### src/rtl/toggle_pkg.sv
// toggle_pkg: shared defaults and widths for the toggle decoder
package toggle_pkg;
   localparam int SYNC_STAGES_DEF = 2;
   localparam int PEND_MAX_DEF    = 7;
   localparam int CNT_W_DEF       = 16;
   localparam int PEND_W          = 8;
   typedef logic [PEND_W-1:0] pend_t;
endpackage

### src/rtl/toggle_decoder_if.sv
// toggle_decoder_if: event delivery handshake and status from the decoder
interface toggle_decoder_if import toggle_pkg::*; #(
   parameter int CNT_W = CNT_W_DEF
);
   logic             out_valid;
   logic             out_ready;
   pend_t            pend_cnt;
   logic             overflow;
   logic [CNT_W-1:0] evt_count;
   modport master (output out_valid, pend_cnt, overflow, evt_count, input out_ready);
   modport slave  (input out_valid, pend_cnt, overflow, evt_count, output out_ready);
endinterface

### src/rtl/bit_sync.sv
// bit_sync: multi-flop synchronizer for a single asynchronous bit
module bit_sync #(
   parameter int STAGES = 2
) (
   input  logic clk,
   input  logic rst_n,
   input  logic d,
   output logic q
);
   logic [STAGES-1:0] sync_q, sync_d;
   // shift the input one stage further down the chain each cycle
   always_comb sync_d = {sync_q[STAGES-2:0], d};
   // chain flops cleared asynchronously so a reset source reads as level 0
   always_ff @(posedge clk or negedge rst_n)
      if (!rst_n) sync_q <= '0;
      else sync_q <= sync_d;
   assign q = sync_q[STAGES-1];
endmodule

### src/rtl/toggle_decoder.sv
// toggle_decoder: turns toggle-encoded events into a counted, handshaked event stream
module toggle_decoder import toggle_pkg::*; #(
   parameter int SYNC_STAGES = SYNC_STAGES_DEF,
   parameter int PEND_MAX    = PEND_MAX_DEF,
   parameter int CNT_W       = CNT_W_DEF
) (
   input logic              clk,
   input logic              rst_n,
   input logic              tog_in,
   input logic              clr,
   toggle_decoder_if.master bus
);
   logic             sync_out, prev_q, prev_d, evt, pop, full;
   pend_t            pend_q, pend_d;
   logic             ovf_q, ovf_d;
   logic [CNT_W-1:0] cnt_q, cnt_d;
   bit_sync #(.STAGES(SYNC_STAGES)) u_sync (.clk(clk), .rst_n(rst_n), .d(tog_in), .q(sync_out));
   assign evt           = sync_out ^ prev_q;
   assign pop           = bus.out_valid & bus.out_ready;
   assign full          = pend_q == pend_t'(PEND_MAX);
   assign bus.out_valid = pend_q != '0;
   assign bus.pend_cnt  = pend_q;
   assign bus.overflow  = ovf_q;
   assign bus.evt_count = cnt_q;
   // prev tracks the chain unconditionally so clr never fabricates an edge; clr beats event/pop
   always_comb begin
      prev_d = sync_out;
      cnt_d  = clr ? '0 : cnt_q + CNT_W'(evt);
      ovf_d  = !clr & (ovf_q | (evt & !pop & full));
      pend_d = clr ? '0 :
               (evt & !pop & !full) ? pend_q + pend_t'(1) :
               (pop & !evt) ? pend_q - pend_t'(1) : pend_q;
   end
   // state registers, cleared asynchronously so nothing pending survives reset
   always_ff @(posedge clk or negedge rst_n)
      if (!rst_n) begin
         prev_q <= 1'b0;
         pend_q <= '0;
         ovf_q  <= 1'b0;
         cnt_q  <= '0;
      end else begin
         prev_q <= prev_d;
         pend_q <= pend_d;
         ovf_q  <= ovf_d;
         cnt_q  <= cnt_d;
      end
endmodule

### src/flat_wrapper.sv
// flat-port wrapper written by rule: the top's interface ports become plain ports
module toggle_decoder_flat import toggle_pkg::*;
#(
   parameter int SYNC_STAGES = SYNC_STAGES_DEF,
   parameter int PEND_MAX    = PEND_MAX_DEF,
   parameter int CNT_W       = CNT_W_DEF
)
  (clk, rst_n, tog_in, clr, bus_out_valid, bus_pend_cnt, bus_overflow, bus_evt_count, bus_out_ready);
  toggle_decoder_if #(.CNT_W(CNT_W)) bus_i ();
  input logic clk;
  input logic rst_n;
  input logic tog_in;
  input logic clr;
  output wire logic [$bits(bus_i.out_valid)-1:0] bus_out_valid;
  output wire logic [$bits(bus_i.pend_cnt)-1:0] bus_pend_cnt;
  output wire logic [$bits(bus_i.overflow)-1:0] bus_overflow;
  output wire logic [$bits(bus_i.evt_count)-1:0] bus_evt_count;
  input wire logic [$bits(bus_i.out_ready)-1:0] bus_out_ready;
  assign bus_out_valid = bus_i.out_valid;
  assign bus_pend_cnt = bus_i.pend_cnt;
  assign bus_overflow = bus_i.overflow;
  assign bus_evt_count = bus_i.evt_count;
  assign bus_i.out_ready = bus_out_ready;
  toggle_decoder #(.SYNC_STAGES(SYNC_STAGES), .PEND_MAX(PEND_MAX), .CNT_W(CNT_W)) u_core (.clk(clk), .rst_n(rst_n), .tog_in(tog_in), .clr(clr), .bus(bus_i));
endmodule
### config.mk
export PLATFORM = ihp-sg13g2
export DESIGN_NAME = toggle_decoder_flat
export DESIGN_NICKNAME = d
export VERILOG_FILES = /design/src/rtl/toggle_pkg.sv /design/src/rtl/toggle_decoder_if.sv /design/src/rtl/bit_sync.sv /design/src/rtl/toggle_decoder.sv /design/src/flat_wrapper.sv
export SDC_FILE = /design/constraint.sdc
export NUM_CORES = 1
export LEC_CHECK = 0
export BUFFER_PORTS_ARGS = -buffer_cell sg13g2_buf_2
export CAP_MARGIN = 5
export CORE_ASPECT_RATIO = 0.6
export CORE_MARGIN = 35
export CORE_UTILIZATION = 28
export DETAILED_ROUTE_END_ITERATION = 12
export SLEW_MARGIN = 10
export SYNTH_ARGS = -nofsm -noshare
export SYNTH_HDL_FRONTEND = slang
export SYNTH_SLANG_ARGS = --single-unit
### constraint.sdc
create_clock -name clk -period 1.7 [get_ports clk]
set_input_delay 0.17 -clock clk [delete_from_list [all_inputs] [get_ports clk]]
set_output_delay 0.17 -clock clk [all_outputs]
set_load 0.02 [all_outputs]
# Yosys cells after proc, flatten, opt, wreduce, memory -nomap -nowiden
# Cells that the tools add are included.
# word_totals
ff_bits	28
out_inout_bits	26
# op_classes
add_sub_neg	3
eq_ne	1
mux	4
bitwise_logic	8
n_reduce_logical	6
# ops
cell	count
8-bit 2-to-1 mux	3
16-bit by 1-bit adder with 16-bit output	1
16-bit 2-to-1 mux	1
8-bit by 1-bit adder with 8-bit output, second input constant	1
8-bit by 3-bit equality test with 1-bit output, second input constant	1
8-bit nonzero test	1
8-bit by 1-bit subtractor with 8-bit output, second input constant	1
1-bit AND	6
1-bit zero test	4
3-bit nonzero test	1
1-bit bitwise OR	1
1-bit XOR	1

# Longest topological paths before layout
# Gate-level depths: netlist of run 1.
# depth
depth_word	7
depth_mapped	6
ltp_nobuf	5

# Hierarchy
# A second synthesis of run 1 with hierarchy kept.
# unflattened
hier_cells	188
hier_area_um2	3017.3
# modules_own_cells
mod	instances	cells_per_inst	area_per_inst_um2	seq_area_each_um2
toggle_decoder	1	186	2919.4	1273.7
bit_sync	1	2	98.0	98.0

# Least setup slack after synthesis of run 1
# No wires, ideal clock.
# synth_timing
path_kind	register -> register
start	register u_core.pend_q[4] (netlist: u_core.bus.pend_cnt[4])
end	register u_core.pend_q[6] (netlist: u_core.bus.pend_cnt[6])
t_arrival_ns	1.302
setup_slack_ns	0.276
stages_incl_launch_ff	6
n_path_buf	0
synth_period_minus_slack_ns	1.424
path_cell_list	dfrbpq_1 nor4_2 a221oi_1 or4_1 a221oi_1 mux2_1
# synth_via
elab_chain_cells	7
elab_cells_between_ends	14
# synth_rtl
item	line	rtl
start, declared	toggle_decoder.sv:14	pend_t pend_q, pend_d;
start signal, assigned	toggle_decoder.sv:43	pend_q <= pend_d;
branches (longest 7 deep; another with 8-bit by 1-bit subtractor with 8-bit output)	--	
# Several ways; the timed one is not identified. The select of a mux whose other input is x is not followed.
# A chain may end at the register's enable or synchronous reset.

# Worst setup path after layout of run 1
# layout_timing
start	register u_core.pend_q[5] (netlist: u_core.bus.pend_cnt[5])
end	register u_core.pend_q[6] (netlist: u_core.bus.pend_cnt[6])
# Same word-level chain as after synthesis.

==> results of run 1 <==
-- placed cells by master (no fill, tap or decap), types with 2 or more instances in the layout --
master	n
nor4_2	3
nand2_1	16
nand2b_1	4
xor2_1	10
nor2_1	27
nand3_1	10
or3_1	4
or2_1	3
buf_1	20
dfrbpq_1	28
xnor2_1	4
nor4_1	2
inv_1	6
a21o_1	2
mux2_1	4
a221oi_1	7
nand4_1	10
and2_1	8
nor2b_1	2
buf_2	31
or4_1	6
nor3_1	6
o21ai_1	7
buf_4	5
and3_1	3
a21oi_1	9
and4_1	8
-- stage by stage --
stage,worst slack (ns),hold WS (ns)
2_1_floorplan,0.276,0.184
3_3_place_gp,0.151,0.185
3_5_place_dp,0.165,0.186
4_1_cts,0.151,0.0462
5_1_grt,0.0454,0.0387
6_report,0.140,0.0581
-- metal layers --
layer	vias up	routed length, um
Metal1	846	-
Metal3	33	3960
Metal4	0	115
Metal5	-	0
Metal2	790	3270
-- final timing paths --
kind / slack [ns] / from / cells past startpoint / endpoint
setup reg to reg: 0.14 / u_core.bus.pend_cnt[5] / 5 / u_core.bus.pend_cnt[6]
min in group asynchronous: 0.24 / rst_n / 1 / u_core.bus.pend_cnt[7]
hold / removal: 0.06 / tog_in / 1 / u_core.u_sync.sync_q[0]
setup / recovery: 0.14 / u_core.bus.pend_cnt[5] / 5 / u_core.bus.pend_cnt[6]
max in group asynchronous: 1.02 / rst_n / 3 / u_core.bus.evt_count[12]
hold reg to reg: 0.20 / u_core.u_sync.sync_q[0] / 0 / u_core.u_sync.sync_q[1]
-- cell type report --
class	count	area share, %
multi-input cells	158	47.0
inverters	6	0.910
flip-flops and latches	28	38.2
clock buffers	5	2.02
repair buffers	51	11.9
-- power groups by stage --
stage	clock network (mW)	logic (mW)	registers, mW
after floorplan	0	0.424	1.08
after global placement	0	0.711	1.05
after detailed placement	0	0.717	1.06
after CTS	0.261	0.719	1.04
after global routing	0.277	0.791	1.05
final	0.255	0.719	1.04
-- state kept, by name, summed over array words and instances (netlist names) --
name	cells
u_core.prev_q	1
u_core.bus.overflow	1
u_core.u_sync.sync_q	2
u_core.bus.evt_count	16
u_core.bus.pend_cnt	8
-- cell usage after synthesis (5+ instances only) --
cell | instances | area share, %
inv_1 | 6 | 1.0
nand4_1 | 10 | 3.5
and4_1 | 8 | 3.7
dfrbpq_1 | 28 | 43
a21oi_1 | 9 | 2.6
nand2_1 | 16 | 3.7
o21ai_1 | 7 | 2.0
nor3_1 | 6 | 1.7
and2_1 | 8 | 2.3
or4_1 | 6 | 2.8
xor2_1 | 10 | 4.6
a221oi_1 | 7 | 3.2
nand3_1 | 10 | 2.9
buf_1 | 5 | 1.2
nor2_1 | 27 | 6.2
-- cells by family after synthesis --
| kind of cell | share of synthesized area [%] |
|---|---|
| AOI/OAI and AO/OA | 9.43 |
| buffers and inverters | 3.11 |
| muxes | 2.30 |
| and+or+nand+nor | 35.3 |
| xor gates and xnor gates | 6.44 |
| DFF | 43.5 |
-- worst max-delay path, delay by kind of cell (launching register included) --
family / cells / cell delay (ns)
compound gates: 2 / 0.36
flops: 1 / 0.27
mux: 1 / 0.20
simple gates: 2 / 0.62
==> reports/metrics.yaml, run 1 <==
rsz0062_at_grt: "false"
hp-class: "input port to flop"
cts_tree: "built"
finalInstanceArea_mm2: 0.00359
ys.flop_type: "dfrbpq_1"
seq_power_share_pct: 51.7
status: "finished, final reports clean"
combPwrFrac_pct: 35.7
wire_per_inst_um: 29.6
antenna_found_initial: 0
hold_buffers: 0
pin_count: 31
maxSlewHeadroom_pct: 86.4
slowest_stage: "or4_1"
cts_setup_buffers: 0
cp.required_ns: 1.80
synth_nets: 204
wirelength_um: 7350
yosysUniqueCellTypes: 29
fin_crit_ns: 1.56
layout.nets: 255
peakVddDrop_mv: 4.41
arrival_ns: 1.66
drv_fanout: 0
p_int_mw: 1.36
dieArea_mm2: 0.0315
crit_chain: "nor4_2, a221oi_1, or4_1, a221oi_1, mux2_1"
power_switching_mw: 0.654
rows: 21
port_buffers: 30
totalPowerFinal_mw: 2.02
n_tap_cell: 0
grt_pass1_wl_um: 11200
cp-end-kind: "flop"
gr-usage-metal3_pct: 6.26
cts.clk_slew.worst_paths_ns: 0.06
ctsHtreeMaxLevel: 2
place_area_mm2: 0.00352
ff_latch_area_mm2: 0.00137
cts.path.max_buffers: 2
yosysWarningCount: 1
p_per_area_mw_per_mm2: 562
vias: 1669
die_width_um: 207
use_metal2_pct: 5.92
p_sw_share_pct: 32.4
fin_crit_sh_pct: 91.8
grt_pass1_vias: 1765
fin_worst_skew_ns: 0.0122
ys_seq_area_share_pct: 43.5
clk_latency_ns: 0.20
grt_busiest_layer: "Metal3"
max_freq_mhz: 641
area_growth_pct: 13.7
gp_congestion: 0.518
max_stage_delay_ns: 0.32
viasPerCell: 6.73
cts_sinks: 28
cp_common_cell: "a221oi_1"
dp.cells: 243
drive_above_1_share_pct: 16.1
antennaDiodeCount: 0
syn_avg_cell_area_um2: 15.9
path_max_fanout: 7
fp.dieH_um: 152
root_buffer: "buf_4"
drc_errors: 0
setup-tns-final_ns: 0
grt_max_degree: 9
track_usage_pct: 3.06
utilization_pct: 33.0
fillers: 722
drt_first_pass_iters: 4
tightest_slew_ns: 0.340
p_leak_nw: 467
finalMaxSlewViolations: 0
multi_input_area_mm2: 0.00169
syn-instance-count: 199
setup_violations: 0
ant_nets: 0
hold_viol: 0
start_util_pct: 29.1
netlist_area_mm2: 0.00316
start_kind: "flop"
dpl.hpwl_um: 5950
ctsResizeCount: 0
ys_seq_elements: 28
gr-total-overflow: 0
core_mm2: 0.0109
numCtsBuffers: 5
clkPwrFrac_pct: 12.6
instances_no_fill: 248
use_metal4_pct: 0
drtIter0Drc: 56
path_class: "flop to flop"
maxCapViolCount: 0
(Power assumes the default switching activity.)
==> run 2: changes to the inputs <==
- SYNTH_HIERARCHICAL: unset -> 1
==> reports/metrics.yaml, run 2 <==
port_buffers: 30  # unchanged
drive_above_1_share_pct: 15.3  # -0.81 points
viasPerCell: 6.35  # -5.6%
start_util_pct: 29.8  # +0.75 points
synth-compound-area-share_pct: 7.10  # -2.3 points
drc_errors: 0  # unchanged
cts_setup_buffers: 0  # unchanged
fillers: 675  # -6.5%
synth_area_leaders: "dfrbpq_1 45%, nor2_1 7.2%, xor2_1 5.3%, xnor2_1 3.8%, nand4_1 3.6%"
netlist.area_leader.share_pct: 45.5  # +2.0 points
grt_busiest_layer: "Metal3"
yosysMostFrequentCell: "nor2_1"
worstHoldStart: "tog_in"
synth_nets: 193  # -5.4%
dp.cells: 230  # -5.3%
layout.nets: 242  # -5.1%
area_growth_pct: 12.4
netlist_area_mm2: 0.00302  # -4.4%
drt_first_pass_iters: 4  # unchanged
fin_crit_sh_pct: 90.9  # -0.88 points
clk_latency_ns: 0.20  # about the same
die_width_um: 204  # -1.5%
arrival_ns: 1.63  # -0.03 ns
n_tap_cell: 0  # unchanged
finalMaxSlewViolations: 0  # unchanged
pin_count: 31  # unchanged
root_buffer: "buf_4"
p_leak_nw: 431  # -7.6%
ant_nets: 0  # unchanged
synth-simple-area-share_pct: 30.9  # -4.3 points
grt_max_degree: 9  # unchanged
drtIter0Drc: 87  # +55%
core_mm2: 0.0101  # -6.8%
hold_viol: 0  # unchanged
grt_pass1_wl_um: 9910  # -11%
ys_seq_elements: 28  # unchanged
r2r_start: "u_core/bus.pend_cnt[4]"
totalPowerFinal_mw: 1.89  # -6.3%
use_metal2_pct: 5.60  # -0.32 points
setup-tns-final_ns: 0  # unchanged
ctsHtreeMaxLevel: 2  # unchanged
gr-total-overflow: 0  # unchanged
yosysWarningCount: 5  # +4
synth_comb_area_leader: "simple AND/OR/NAND/NOR gates"
fin_ws_ns: 0.155  # +0.0150 ns
cts_tree: "built"
wirelength_um: 6540  # -11%
setup_violations: 0  # unchanged
instances_no_fill: 235  # -5.2%
layout_common_cells: "30 x buf_2, 30 x nor2_1, 28 x dfrbpq_1"
vias: 1493  # -11%
path_max_fanout: 7  # unchanged
p_per_area_mw_per_mm2: 557  # -0.88%
cts.clk_slew.worst_paths_ns: 0.05  # about the same
place_ws_ns: 0.183  # +0.0183 ns
largest_reg_flops: 16  # unchanged
grt_pass1_vias: 1518  # -14%
cp-end-kind: "flop"
path_class: "flop to flop"
syn_avg_cell_area_um2: 16.0  # +1.2%
fp.dieH_um: 150  # -1.2%
track_usage_pct: 2.83  # -0.24 points
status: "finished, final reports clean"
yosys.area.top_type: "dfrbpq_1"
yosysUniqueCellTypes: 28  # -3.4%
max_freq_mhz: 647  # +0.97%
use_metal4_pct: 0  # unchanged
crit_start: "u_core/bus.pend_cnt[4]"
yosys.area_share.xor_xnor_pct: 9.14  # +2.7 points
cts_sinks: 28  # unchanged
hold_buffers: 0  # unchanged
cp.required_ns: 1.78  # -0.02 ns
synthTopCellsByCount: "30 x nor2_1, 28 x dfrbpq_1, 12 x nand2_1"
tightest_slew_ns: 0.407  # +0.0662 ns
antennaDiodeCount: 0  # unchanged
hp-class: "input port to flop"
syn-instance-count: 188  # -5.5%
numCtsBuffers: 5  # unchanged
start_kind: "flop"
synth.area.mux_share_pct: 2.41  # +0.11 points
maxCapViolCount: 0  # unchanged
ctsResizeCount: 0  # unchanged
wire_per_inst_um: 27.8  # -6.0%
dpl.hpwl_um: 5310  # -11%
ys_seq_area_share_pct: 45.5  # +2.0 points
fin_worst_skew_ns: 0.00325  # -0.00895 ns
ys.flop_type: "dfrbpq_1"
rsz0062_at_grt: "false"
gr-usage-metal3_pct: 5.67  # -0.59 points
maxSlewHeadroom_pct: 83.8  # -2.6 points
cts.path.max_buffers: 2  # unchanged
rows: 20  # -4.8%
fin_crit_ns: 1.55  # -0.0150 ns
gp_congestion: 0.491  # -5.3%
dieArea_mm2: 0.0307  # -2.6%
antenna_found_initial: 0  # unchanged
peakVddDrop_mv: 5.65  # +28%
drv_fanout: 0  # unchanged
run 2: through the flow:
step / util (%) / cell area [um2] / hold WS [ns]
6_report: 33.5 / 3390 / 0.0621
5_1_grt: 33.5 / 3390 / 0.0420
4_1_cts: 33.5 / 3390 / 0.0527
3_5_place_dp: 32.8 / 3320 / 0.185
3_3_place_gp: 32.8 / 3320 / 0.186
2_1_floorplan: - / 3020 / 0.184
run 2: path summary, 6_finish.rpt:
| kind | end | slack [ns] | depth (start not counted) |
|---|---|---|---|
| max | u_core/bus.pend_cnt[7] | 0.15 | 6 |
| min | u_core/u_sync/sync_q[0] | 0.06 | 1 |
| max reg2reg | u_core/bus.pend_cnt[7] | 0.15 | 6 |
| min reg2reg | u_core/u_sync/sync_q[1] | 0.20 | 0 |
| max in group asynchronous | u_core/bus.pend_cnt[2] | 1.03 | 3 |
| min in group asynchronous | u_core/bus.evt_count[2] | 0.17 | 1 |
run 2: final cells by class:
class	count	area, um2	share of cell area (%)
Sequential cell	28	1370	40.4
Multi-Input combinational cell	145	1500	44.1
Inverter	8	43.5	1.28
Timing Repair Buffer	49	410	12.1
Clock buffer	5	72.6	2.14
run 2: layer usage:
metal / up-vias / routed length [um]
Metal4: 0 / 65
Metal1: 779 / -
Metal3: 19 / 3590
Metal5: - / 0
Metal2: 695 / 2880
run 2: power by group:
part | switching [mW] | total (mW) | internal, mW
registers | 0.0544 | 1.03 | 0.973
logic | 0.369 | 0.620 | 0.251
clock network | 0.134 | 0.243 | 0.109
total | 0.557 | 1.89 | 1.33
run 2: cells by family after synthesis:
logic type,count (synthesis)
AND/OR/NAND/NOR,100
flip-flops,28
AO/OA/AOI/OAI,22
XOR/XNOR,19
buffers and inverters,15
multiplexers,4
run 2: worst max-delay path, stage by stage, from the launching register on:
cell      delay (ns)
dfrbpq_1        0.23
or4_1           0.27
o21ai_1         0.21
a221oi_1        0.25
or4_1           0.21
a21oi_1         0.10
mux2_1          0.18
